--- src/rtl/mac_pkg.sv ---
// Shared types and constant helpers for the mac_dot_product engine.
// Saturating accumulation is selected by defining MAC_SATURATE_EN.
package mac_pkg;

    typedef enum logic {
        IDLE = 1'b0,
        RUN  = 1'b1
    } mac_state_e;

    function automatic int acc_width(input int data_w, input int guard_w);
        return 2 * data_w + guard_w;
    endfunction

    // Clamp limits are returned 64 bits wide; callers keep the low acc_w bits.
    function automatic logic [63:0] sat_max(input int acc_w, input bit is_signed);
        logic [63:0] one;
        one = 64'd1;
        if (is_signed) begin
            return (one << (acc_w - 1)) - 64'd1;
        end else begin
            return (one << acc_w) - 64'd1;
        end
    endfunction

    function automatic logic [63:0] sat_min(input int acc_w, input bit is_signed);
        logic [63:0] one;
        one = 64'd1;
        if (is_signed) begin
            return ~((one << (acc_w - 1)) - 64'd1);
        end else begin
            return 64'd0;
        end
    endfunction

endpackage

--- src/rtl/mac_mult_stage.sv ---
// Stage-1 multiplier register of mac_dot_product: registers i_a*i_b with
// its valid/last tags and holds everything while i_hold is high.
module mac_mult_stage
    import mac_pkg::*;
#(
    parameter int DATA_W = 4,
    parameter int SIGNED = 0
) (
    input  logic                  clk,
    input  logic                  rst,
    input  logic                  i_hold,
    input  logic                  i_valid,
    input  logic                  i_last,
    input  logic [DATA_W-1:0]     i_a,
    input  logic [DATA_W-1:0]     i_b,
    output logic [2*DATA_W-1:0]   o_p,
    output logic                  o_valid,
    output logic                  o_last
);

    localparam int PW = 2 * DATA_W;

    logic [PW-1:0] w_a;
    logic [PW-1:0] w_b;
    logic [PW-1:0] w_prod;
    logic          w_a_ext;
    logic          w_b_ext;

    logic [PW-1:0] r_p;
    logic          r_valid;
    logic          r_last;

    // Extending both operands to the product width makes the truncated
    // unsigned product equal to the two's-complement product.
    assign w_a_ext = (SIGNED != 0) ? i_a[DATA_W-1] : 1'b0;
    assign w_b_ext = (SIGNED != 0) ? i_b[DATA_W-1] : 1'b0;
    assign w_a     = {{DATA_W{w_a_ext}}, i_a};
    assign w_b     = {{DATA_W{w_b_ext}}, i_b};
    assign w_prod  = w_a * w_b;

    always_ff @(posedge clk or posedge rst) begin
        if (rst) begin
            r_p     <= '0;
            r_valid <= 1'b0;
            r_last  <= 1'b0;
        end else if (!i_hold) begin
            r_p     <= w_prod;
            r_valid <= i_valid;
            r_last  <= i_valid & i_last;
        end
    end

    assign o_p     = r_p;
    assign o_valid = r_valid;
    assign o_last  = r_last;

endmodule

--- src/rtl/mac_dot_product.sv ---
// Pipelined multiply-accumulate dot-product engine with valid/ready on both sides.
// Define MAC_SATURATE_EN for clamping accumulation with a sticky sat flag.
module mac_dot_product
    import mac_pkg::*;
#(
    parameter int  DATA_W  = 4,
    parameter int  GUARD_W = 4,
    parameter int  CNT_W   = 4,
    parameter int  SIGNED  = 0,
    localparam int ACC_W   = acc_width(DATA_W, GUARD_W)
) (
    input  logic              clk,
    input  logic              rst,
    input  logic              in_valid,
    output logic              in_ready,
    input  logic [DATA_W-1:0] i,
    input  logic [DATA_W-1:0] j,
    input  logic [CNT_W-1:0]  len,
    output logic              out_valid,
    input  logic              out_ready,
    output logic [ACC_W-1:0]  f,
    output logic              sat
);

    localparam int PW = 2 * DATA_W;

    logic             w_stall;
    logic             w_in_xfer;
    logic             w_last;
    logic [CNT_W-1:0] w_cnt_next;

    mac_state_e       r_state;
    logic [CNT_W-1:0] r_len_q;
    logic [CNT_W-1:0] r_cnt;

    logic [PW-1:0]    w_p;
    logic             w_p_valid;
    logic             w_p_last;
    logic             w_p_sign;
    logic [ACC_W-1:0] w_p_ext;
    logic [ACC_W-1:0] w_acc_next;

    logic [ACC_W-1:0] r_acc;
    logic [ACC_W-1:0] r_f;
    logic             r_out_valid;

    assign w_stall    = r_out_valid & ~out_ready;
    assign in_ready   = ~w_stall;
    assign w_in_xfer  = in_valid & ~w_stall;
    assign w_cnt_next = r_cnt + CNT_W'(1);

    // Flags the element being offered as the last one of its vector.
    always_comb begin
        w_last = 1'b0;
        case (r_state)
            IDLE:    w_last = (len == '0);
            RUN:     w_last = (w_cnt_next == r_len_q);
            default: w_last = 1'b0;
        endcase
    end

    // Element-counting FSM; len is only looked at on a vector's first element.
    always_ff @(posedge clk or posedge rst) begin
        if (rst) begin
            r_state <= IDLE;
            r_len_q <= '0;
            r_cnt   <= '0;
        end else if (w_in_xfer) begin
            case (r_state)
                IDLE: begin
                    r_len_q <= len;
                    r_cnt   <= '0;
                    r_state <= (len == '0) ? IDLE : RUN;
                end
                RUN: begin
                    r_cnt <= w_cnt_next;
                    if (w_last) begin
                        r_state <= IDLE;
                    end
                end
                default: r_state <= IDLE;
            endcase
        end
    end

    mac_mult_stage #(
        .DATA_W (DATA_W),
        .SIGNED (SIGNED)
    ) u_mult (
        .clk     (clk),
        .rst     (rst),
        .i_hold  (w_stall),
        .i_valid (w_in_xfer),
        .i_last  (w_last),
        .i_a     (i),
        .i_b     (j),
        .o_p     (w_p),
        .o_valid (w_p_valid),
        .o_last  (w_p_last)
    );

    assign w_p_sign = (SIGNED != 0) ? w_p[PW-1] : 1'b0;

    // Product widened to the accumulator (works for GUARD_W of zero too).
    always_comb begin
        w_p_ext         = {ACC_W{w_p_sign}};
        w_p_ext[PW-1:0] = w_p;
    end

`ifdef MAC_SATURATE_EN
    localparam logic [63:0]      SAT_MAX_FULL = sat_max(ACC_W, SIGNED != 0);
    localparam logic [63:0]      SAT_MIN_FULL = sat_min(ACC_W, SIGNED != 0);
    localparam logic [ACC_W-1:0] SAT_MAX      = SAT_MAX_FULL[ACC_W-1:0];
    localparam logic [ACC_W-1:0] SAT_MIN      = SAT_MIN_FULL[ACC_W-1:0];

    logic [ACC_W:0] w_sum;
    logic           w_acc_sign;
    logic           w_clamp;
    logic           r_sat_flag;
    logic           r_sat;

    assign w_acc_sign = (SIGNED != 0) ? r_acc[ACC_W-1] : 1'b0;

    // One guard bit above ACC_W exposes overflow of this accumulate step.
    always_comb begin
        w_sum      = {w_acc_sign, r_acc} + {w_p_sign, w_p_ext};
        w_acc_next = w_sum[ACC_W-1:0];
        w_clamp    = 1'b0;
        if (SIGNED != 0) begin
            if (w_sum[ACC_W] != w_sum[ACC_W-1]) begin
                w_clamp    = 1'b1;
                w_acc_next = w_sum[ACC_W] ? SAT_MIN : SAT_MAX;
            end else begin
                w_clamp    = 1'b0;
                w_acc_next = w_sum[ACC_W-1:0];
            end
        end else begin
            if (w_sum[ACC_W]) begin
                w_clamp    = 1'b1;
                w_acc_next = SAT_MAX;
            end else begin
                w_clamp    = 1'b0;
                w_acc_next = w_sum[ACC_W-1:0];
            end
        end
    end

    // Sticky per-vector clamp flag, published alongside f.
    always_ff @(posedge clk or posedge rst) begin
        if (rst) begin
            r_sat_flag <= 1'b0;
            r_sat      <= 1'b0;
        end else if (!w_stall && w_p_valid) begin
            if (w_p_last) begin
                r_sat      <= r_sat_flag | w_clamp;
                r_sat_flag <= 1'b0;
            end else begin
                r_sat_flag <= r_sat_flag | w_clamp;
            end
        end
    end

    assign sat = r_sat;
`else
    // Plain modulo-2**ACC_W accumulation.
    always_comb begin
        w_acc_next = r_acc + w_p_ext;
    end

    assign sat = 1'b0;
`endif

    // Accumulator and result register; the last product goes straight to f
    // so the next vector can start accumulating onto zero without a bubble.
    always_ff @(posedge clk or posedge rst) begin
        if (rst) begin
            r_acc       <= '0;
            r_f         <= '0;
            r_out_valid <= 1'b0;
        end else if (!w_stall) begin
            r_out_valid <= w_p_valid & w_p_last;
            if (w_p_valid) begin
                if (w_p_last) begin
                    r_f   <= w_acc_next;
                    r_acc <= '0;
                end else begin
                    r_acc <= w_acc_next;
                end
            end
        end
    end

    assign f         = r_f;
    assign out_valid = r_out_valid;

endmodule

--- config.mk ---
export PLATFORM = asap7
export DESIGN_NAME = mac_dot_product
export DESIGN_NICKNAME = d
export VERILOG_FILES = /design/src/rtl/mac_pkg.sv /design/src/rtl/mac_mult_stage.sv /design/src/rtl/mac_dot_product.sv
export SDC_FILE = /design/constraint.sdc
export NUM_CORES = 1
export LEC_CHECK = 0
export BUFFER_PORTS_ARGS = -buffer_cell BUFx4_ASAP7_75t_R
export CAP_MARGIN = 20
export CELL_PAD_IN_SITES_DETAIL_PLACEMENT = 1
export CELL_PAD_IN_SITES_GLOBAL_PLACEMENT = 1
export CORE_ASPECT_RATIO = 0.5
export CORE_MARGIN = 1
export CORE_UTILIZATION = 48
export CORNER = BC
export CTS_BUF_LIST = BUFx8_ASAP7_75t_R BUFx16f_ASAP7_75t_R
export CTS_CLUSTER_DIAMETER = 20
export DETAILED_ROUTE_END_ITERATION = 8
export HOLD_SLACK_MARGIN = 8.0
export PLACE_DENSITY = 0.88
export SLEW_MARGIN = 20
export SYNTH_ARGS = -nofsm -noshare
export SYNTH_HDL_FRONTEND = slang
export SYNTH_SLANG_ARGS = --single-unit
--- constraint.sdc ---
# times in ps, capacitances in fF
create_clock -name clk -period 400 [get_ports clk]
set_clock_uncertainty 5 [all_clocks]
set_input_delay 120 -clock clk [delete_from_list [all_inputs] [get_ports clk]]
set_output_delay 120 -clock clk [all_outputs]
set_load 2 [all_outputs]
==> impl_metrics.env, run 1 <==
export IMPL_wl_um=787
export IMPL_hold_ws_ps=36.9
export IMPL_wire_per_inst_um=1.78
export IMPL_initial_core_util=0.505
export IMPL_fp_row_count=24
export IMPL_worstPathMaxFanout=3
export IMPL_globalRouteOverflowTotal=0
export IMPL_drc=0
export IMPL_antennaDiodeCount=0
export IMPL_ios=31
export IMPL_die_w_um=15.6
export IMPL_grt_max_degree=45
export IMPL_die_area_sq_um=137
export IMPL_fin_crit_ps=364
export IMPL_synth_distinct_cells=41
export IMPL_async_reset_ff_frac=1.00
export IMPL_clk_pin_slew_ps=13
export IMPL_clock_fmax_mhz=2750
export IMPL_ys_seq_elements=44
export IMPL_insertion_delay_ps=37
export IMPL_final_cell_mix="INVx1 (45), DFFASRHQNx1 (44), TIEHIx1 (44)"
export IMPL_vias=2923
export IMPL_cts_hold_buf=0
export IMPL_drive_gt1_frac=0.345
export IMPL_hold_path_class="register to register"
export IMPL_crit_arrival_ps=382
export IMPL_cts_buffers=5
export IMPL_required_ps=418
export IMPL_netlist_top_cells_area="DFFASRHQNx1 (38%), XNOR2x2 (6.9%), NAND2x1 (6.3%)"
export IMPL_ant_nets=0
export IMPL_utilization=0.580
export IMPL_nets=415
export IMPL_synth_top_area_cell="DFFASRHQNx1"
export IMPL_ys_seq_area_frac=0.376
export IMPL_ys_warn_count=1
export IMPL_worst_pin_slew_ps=157
export IMPL_p_leak_nw=28.6
export IMPL_status="finished, final reports clean"
export IMPL_cp_start_kind="input port"
export IMPL_drv_cap=0
export IMPL_yosysTopAreaCellShare=0.376
export IMPL_place_area_sq_um=49.9
export IMPL_ys_flop_type="DFFASRHQNx1"
export IMPL_worst_ir_drop_vdd_v=0.00554
export IMPL_ctsResizeCount=0
export IMPL_viasPerCell=6.61
export IMPL_cts_setup_buffers=0
export IMPL_cts_tree="done"
export IMPL_hold_violations=0
export IMPL_setup_viol=0
export IMPL_netlist_area_sq_um=44.4
export IMPL_cts_sinks=44
export IMPL_finalCritPeriodShare=0.909
export IMPL_portBuffers=29
export IMPL_cts_root_buf="BUFx8"
export IMPL_slew_headroom=0.510
export IMPL_netlist_instances=322
export IMPL_core_sq_um=87.8
export IMPL_final_cell_area_sq_um=51.0
export IMPL_slew_violations=0
export IMPL_avgSynthCellArea_sq_um=0.138
export IMPL_grt_usage=0.0748
export IMPL_first_global_vias=2917
export IMPL_rsz0062_at_grt="false"
export IMPL_hpwlAfterDp_um=616
export IMPL_crit_type="input port to register"
export IMPL_worst_setup_path_end_kind="register"
export IMPL_p_per_area_nw_per_um2=21200
export IMPL_initialDrtViolationCount=61
export IMPL_syn_to_final_growth_pct=14.9
export IMPL_dr_pass1_iters=2
export IMPL_cts_htree_levels=2
export IMPL_routabilityCongestion=0.495
export IMPL_die_h_um=8.80
export IMPL_final_common_cell="INVx1"
export IMPL_clk_path_buf_depth=2
export IMPL_grt_pass1_wl_um=1340
==> path summary, 6_finish.rpt <==
path	from	endpoint	slack, ps	cells past startpoint
max in group asynchronous	rst	u_mult.o_p[1]	254	3
worst min-delay path	r_cnt[3]	r_cnt[3]	37	1
min in group asynchronous	rst	r_acc[6]	114	3
worst max register to register	r_acc[0]	r_acc[7]	127	10
worst min register to register	r_cnt[3]	r_cnt[3]	37	1
worst max-delay path	i[0]	u_mult.o_p[6]	36	12
==> cell type report <==
class / instances / area (sq um)
clock inverter: 3 / 0.219
timing repair buffer: 37 / 3.66
fill: 648 / 36.9
inverter: 45 / 1.97
tie: 45 / 1.97
tap: 48 / 1.40
multi-input combinational: 215 / 24.2
sequential: 44 / 16.7
clock buffer: 5 / 0.875
==> kinds of logic (layout without fill, tap and decap cells) <==
kind of cell | count (synthesis) | count (layout) | share of synthesized area
AOI/OAI and AO/OA | 70 | 70 | 0.174
other | 2 | 45 | 0.00197
and+or+nand+nor | 101 | 101 | 0.210
adders and majority gates | 13 | 13 | 0.0483
xor gates and xnor gates | 31 | 31 | 0.114
DFF | 44 | 44 | 0.376
buffers and inverters | 61 | 90 | 0.0769
==> flip-flops by register name, summed over array words and instances, names as in the netlist <==
| signal | cells |
|---|---|
| r_len_q | 4 |
| out_valid | 1 |
| f | 12 |
| u_mult.o_last | 1 |
| r_state | 1 |
| u_mult.o_p | 8 |
| u_mult.o_valid | 1 |
| r_cnt | 4 |
| r_acc | 12 |
==> power by group <==
part	switching, mW	internal [mW]	total (mW)	leakage [nW]
Combinational	0.256	0.352	0.608	22.5
Clock	0.0596	0.0604	0.120	0.908
Sequential	0.0860	0.268	0.354	5.22
==> worst max-delay path, stage by stage <==
cell and delay (ps):
BUFx4 17, AND2x2 18, XNOR2x2 21, XNOR2x2 26, FAx1 46, INVx1 20, FAx1 33, INVx1 9
OA31x2 21, OAI21x1 11, AND4x1 22, AO221x1 15
==> per-stage QoR <==
stage	power (mW)	setup WS [ps]	setup TNS (ps)	std cells
6_report	1.08	36.2	0	442
4_1_cts	1.09	37.2	0	442
5_1_grt	1.12	29.7	0	442
2_1_floorplan	0.886	17.1	0	365
3_5_place_dp	0.969	-0.807	-0.807	434
3_3_place_gp	0.953	8.51	0	434
==> metal layers <==
layer / up-vias / track usage / wire, um
M3: 123 / 0.145 / 372
M7: - / 0 / 0
M2: 1669 / 0.180 / 332
M4: 9 / 0.0238 / 70
M6: 0 / 0 / 0
M5: 0 / 0.0155 / 12
M1: 1122 / - / -
==> cell usage after synthesis (2+ instances only) <==
| library cell | n |
|---|---|
| INVx1 | 45 |
| DFFASRHQNx1 | 44 |
| NAND2x1 | 32 |
| OA21x2 | 26 |
| AND2x2 | 19 |
| XNOR2x2 | 19 |
| NOR2x1 | 18 |
| AO21x1 | 16 |
| BUFx2 | 11 |
| AND3x1 | 10 |
| MAJx2 | 7 |
| XOR2x2 | 7 |
| FAx1 | 6 |
| OAI21x1 | 6 |
| OR3x1 | 6 |
| XNOR2x1 | 5 |
| AOI21x1 | 4 |
| AO221x1 | 3 |
| AO22x1 | 3 |
| AO32x1 | 3 |
| BUFx6f | 3 |
| OAI22x1 | 3 |
| OR2x2 | 3 |
| AND2x4 | 2 |
| AND4x1 | 2 |
| AND5x1 | 2 |
| AO21x2 | 2 |
| OR5x1 | 2 |
Power figures use the tool's default switching activity.
==> run 2: changes to the inputs <==
--- a/config.mk
+++ b/config.mk
@@ -6,9 +6,9 @@
 export NUM_CORES = 1
 export LEC_CHECK = 0
+export ABC_AREA = 1
 export BUFFER_PORTS_ARGS = -buffer_cell BUFx4_ASAP7_75t_R
 export CAP_MARGIN = 20
 export CELL_PAD_IN_SITES_DETAIL_PLACEMENT = 1
 export CELL_PAD_IN_SITES_GLOBAL_PLACEMENT = 1
-export CORE_ASPECT_RATIO = 0.5
 export CORE_MARGIN = 1
 export CORE_UTILIZATION = 48
@@ -18,5 +18,5 @@
 export DETAILED_ROUTE_END_ITERATION = 8
 export HOLD_SLACK_MARGIN = 8.0
-export PLACE_DENSITY = 0.88
+export PLACE_DENSITY = 0.89
 export SLEW_MARGIN = 20
 export SYNTH_ARGS = -nofsm -noshare
==> constraint.sdc (replaced) <==
# times in ps, capacitances in fF
create_clock -name clk -period 400 [get_ports clk]
set_clock_uncertainty 5 [all_clocks]
set_input_delay 80 -clock clk [delete_from_list [all_inputs] [get_ports clk]]
set_output_delay 80 -clock clk [all_outputs]
set_load 2 [all_outputs]
==> run 2 against run 1 <==
Sequential power is 9.3% lower. Register-to-register slack better by 15 ps. Die area is 4.5% lower. Synthesized cell count is 3.1% lower. Sequential share of layout area is 0.45 points higher. Power is 11% lower. Global-route usage is 0.51 points lower. Largest power group unchanged. Critical endpoint unchanged. Combinational power is 15% lower. Routed wire length is 10% lower.
==> impl_metrics.env, run 2 <==
export IMPL_grt_pass1_wl_um=1230
export IMPL_vias=2657
export IMPL_p_per_area_nw_per_um2=19200
export IMPL_ant_nets=0
export IMPL_yosysTopAreaCellShare=0.390
export IMPL_setup_viol=0
export IMPL_drc=0
export IMPL_netlist_area_sq_um=42.8
export IMPL_cp_start_kind="input port"
export IMPL_wl_um=706
export IMPL_initialDrtViolationCount=44
export IMPL_ys_warn_count=1
export IMPL_worstPathMaxFanout=6
export IMPL_finalCritPeriodShare=0.787
export IMPL_crit_start="j[2]"
export IMPL_worst_setup_path_end_kind="register"
export IMPL_clock_fmax_mhz=3180
export IMPL_r2r_end="r_acc[7]"
export IMPL_synth_top_area_cell="DFFASRHQNx1"
export IMPL_crit_arrival_ps=331
export IMPL_worstHoldStart="u_mult.o_last"
export IMPL_wire_per_inst_um=1.56
export IMPL_setup_tns_ps=0
export IMPL_yosys_top_cells_count="INVx1 (56), DFFASRHQNx1 (44), NOR2x1 (32), AO21x1 (26), NAND2x1 (22)"
export IMPL_finalWorstSetupSlack_ps=85.1
export IMPL_avgSynthCellArea_sq_um=0.137
export IMPL_synth_distinct_cells=30
export IMPL_netlist_instances=312
export IMPL_first_global_vias=2739
export IMPL_viasPerCell=5.85
export IMPL_hold_violations=0
export IMPL_worst_ir_drop_vdd_v=0.00512
export IMPL_cts_buffers=5
export IMPL_initial_core_util=0.496
export IMPL_cts_sinks=44
export IMPL_worst_pin_slew_ps=144
export IMPL_finalPower_uw=963
export IMPL_nets=407
export IMPL_drv_cap=0
export IMPL_hold_path_class="register to register"
export IMPL_cts_hold_buf=0
export IMPL_p_leak_nw=26.4
export IMPL_cts_tree="done"
export IMPL_clk_path_buf_depth=2
export IMPL_ctsResizeCount=0
export IMPL_cts_setup_buffers=0
export IMPL_timing_rr_start="u_mult.o_p[0]"
export IMPL_syn_to_final_growth_pct=17.4
export IMPL_grt_max_degree=24
export IMPL_worst_hold_path_num_cells=1
export IMPL_antennaDiodeCount=0
export IMPL_ios=31
export IMPL_drive_gt1_frac=0.246
export IMPL_fp_row_count=34
export IMPL_fin_crit_ps=315
export IMPL_clk_pin_slew_ps=14
export IMPL_rsz0062_at_grt="false"
export IMPL_slew_violations=0
export IMPL_portBuffers=29
export IMPL_die_w_um=11.4
export IMPL_die_h_um=11.4
export IMPL_globalRouteOverflowTotal=0
export IMPL_ys_flop_type="DFFASRHQNx1"
export IMPL_ys_seq_elements=44
export IMPL_slew_headroom=0.549
export IMPL_reg2reg_depth=9
export IMPL_status="finished, final reports clean"
export IMPL_cts_htree_levels=2
export IMPL_async_reset_ff_frac=1.00
export IMPL_routabilityCongestion=0.522
export IMPL_r2r_slack_ps=141
export IMPL_die_area_sq_um=131
export IMPL_ys_seq_area_frac=0.390
export IMPL_crit_type="input port to register"
export IMPL_grt_usage=0.0697
export IMPL_final_cell_mix="INVx1 (57), DFFASRHQNx1 (44), TIEHIx1 (44)"
export IMPL_hpwlAfterDp_um=578
export IMPL_nFillCells=637
export IMPL_dr_pass1_iters=3
export IMPL_core_sq_um=86.3
export IMPL_hold_path_end="u_mult.o_last"
export IMPL_netlist_top_cells_area="DFFASRHQNx1 (39%), NOR2x1 (6.5%), INVx1 (5.7%)"
export IMPL_cts_root_buf="BUFx8"
export IMPL_final_common_cell="INVx1"
export IMPL_insertion_delay_ps=38
export IMPL_pre_cts_ws_ps=47.3
export IMPL_yosysMostFrequentCell="INVx1"
export IMPL_required_ps=416
run 2: per-stage QoR:
step,hold WS [ps],util,cell area [sq um],cells
2_1_floorplan,33.0,-,44.7,355
3_3_place_gp,34.0,0.569,49.1,446
3_5_place_dp,35.4,0.569,49.1,446
4_1_cts,35.7,0.583,50.3,454
5_1_grt,37.0,0.583,50.3,454
6_report,35.9,0.583,50.3,454
run 2: final cells by class:
| cell class | count | area [sq um] | share of cell area |
|---|---|---|---|
| Tap cell | 68 | 1.98 | 0.0394 |
| Tie cell | 45 | 1.97 | 0.0392 |
| Multi-Input combinational cell | 200 | 22.8 | 0.453 |
| Clock buffer | 6 | 1.05 | 0.0209 |
| Timing Repair Buffer | 31 | 3.13 | 0.0624 |
| Clock inverter | 2 | 0.131 | 0.00261 |
| Sequential cell | 44 | 16.7 | 0.332 |
| Inverter | 58 | 2.57 | 0.0510 |
run 2: cell families (layout without fill, tap and decap cells):
kind of cell	after synthesis	count (layout)	share of synthesized area
buf+inv	66	97	0.0769
compound gates	69	69	0.176
other cells	2	45	0.00204
flops	44	44	0.390
fa+ha+maj	8	8	0.0347
simple gates	96	96	0.217
xor+xnor	27	27	0.104
run 2: power by group:
group          total (mW)  switching [mW]  internal [mW]
combinational       0.515           0.248          0.267
sequential          0.321          0.0639          0.258
clock               0.127          0.0569         0.0700
run 2: per-layer routing:
layer / wire length [um] / GRT usage
M2: 266 / 0.148
M3: 386 / 0.154
M4: 38 / 0.0168
M5: 14 / 0.0180
M6: 0 / 0
M7: 0 / 0
run 2: how the worst max path moves through the flow:
stage                     to  slack, ps  depth (start not counted)
3_5_place_dp   u_mult.o_p[6]         47                         13
5_1_grt        u_mult.o_p[6]         70                         13
4_1_cts        u_mult.o_p[6]         85                         13
6_report       u_mult.o_p[6]         85                         13
2_1_floorplan  u_mult.o_p[6]         71                         13
3_3_place_gp   u_mult.o_p[6]         53                         13
run 2: critical path: stages:
cell	delay, ps
BUFx4	23
NAND2x2	13
NOR2x2	11
NOR2x1	9
XOR2x2	26
FAx1	54
INVx1	21
FAx1	31
INVx1	14
OAI21x1	8
AOI21x1	11
XOR2x1	19
OAI21x1	9
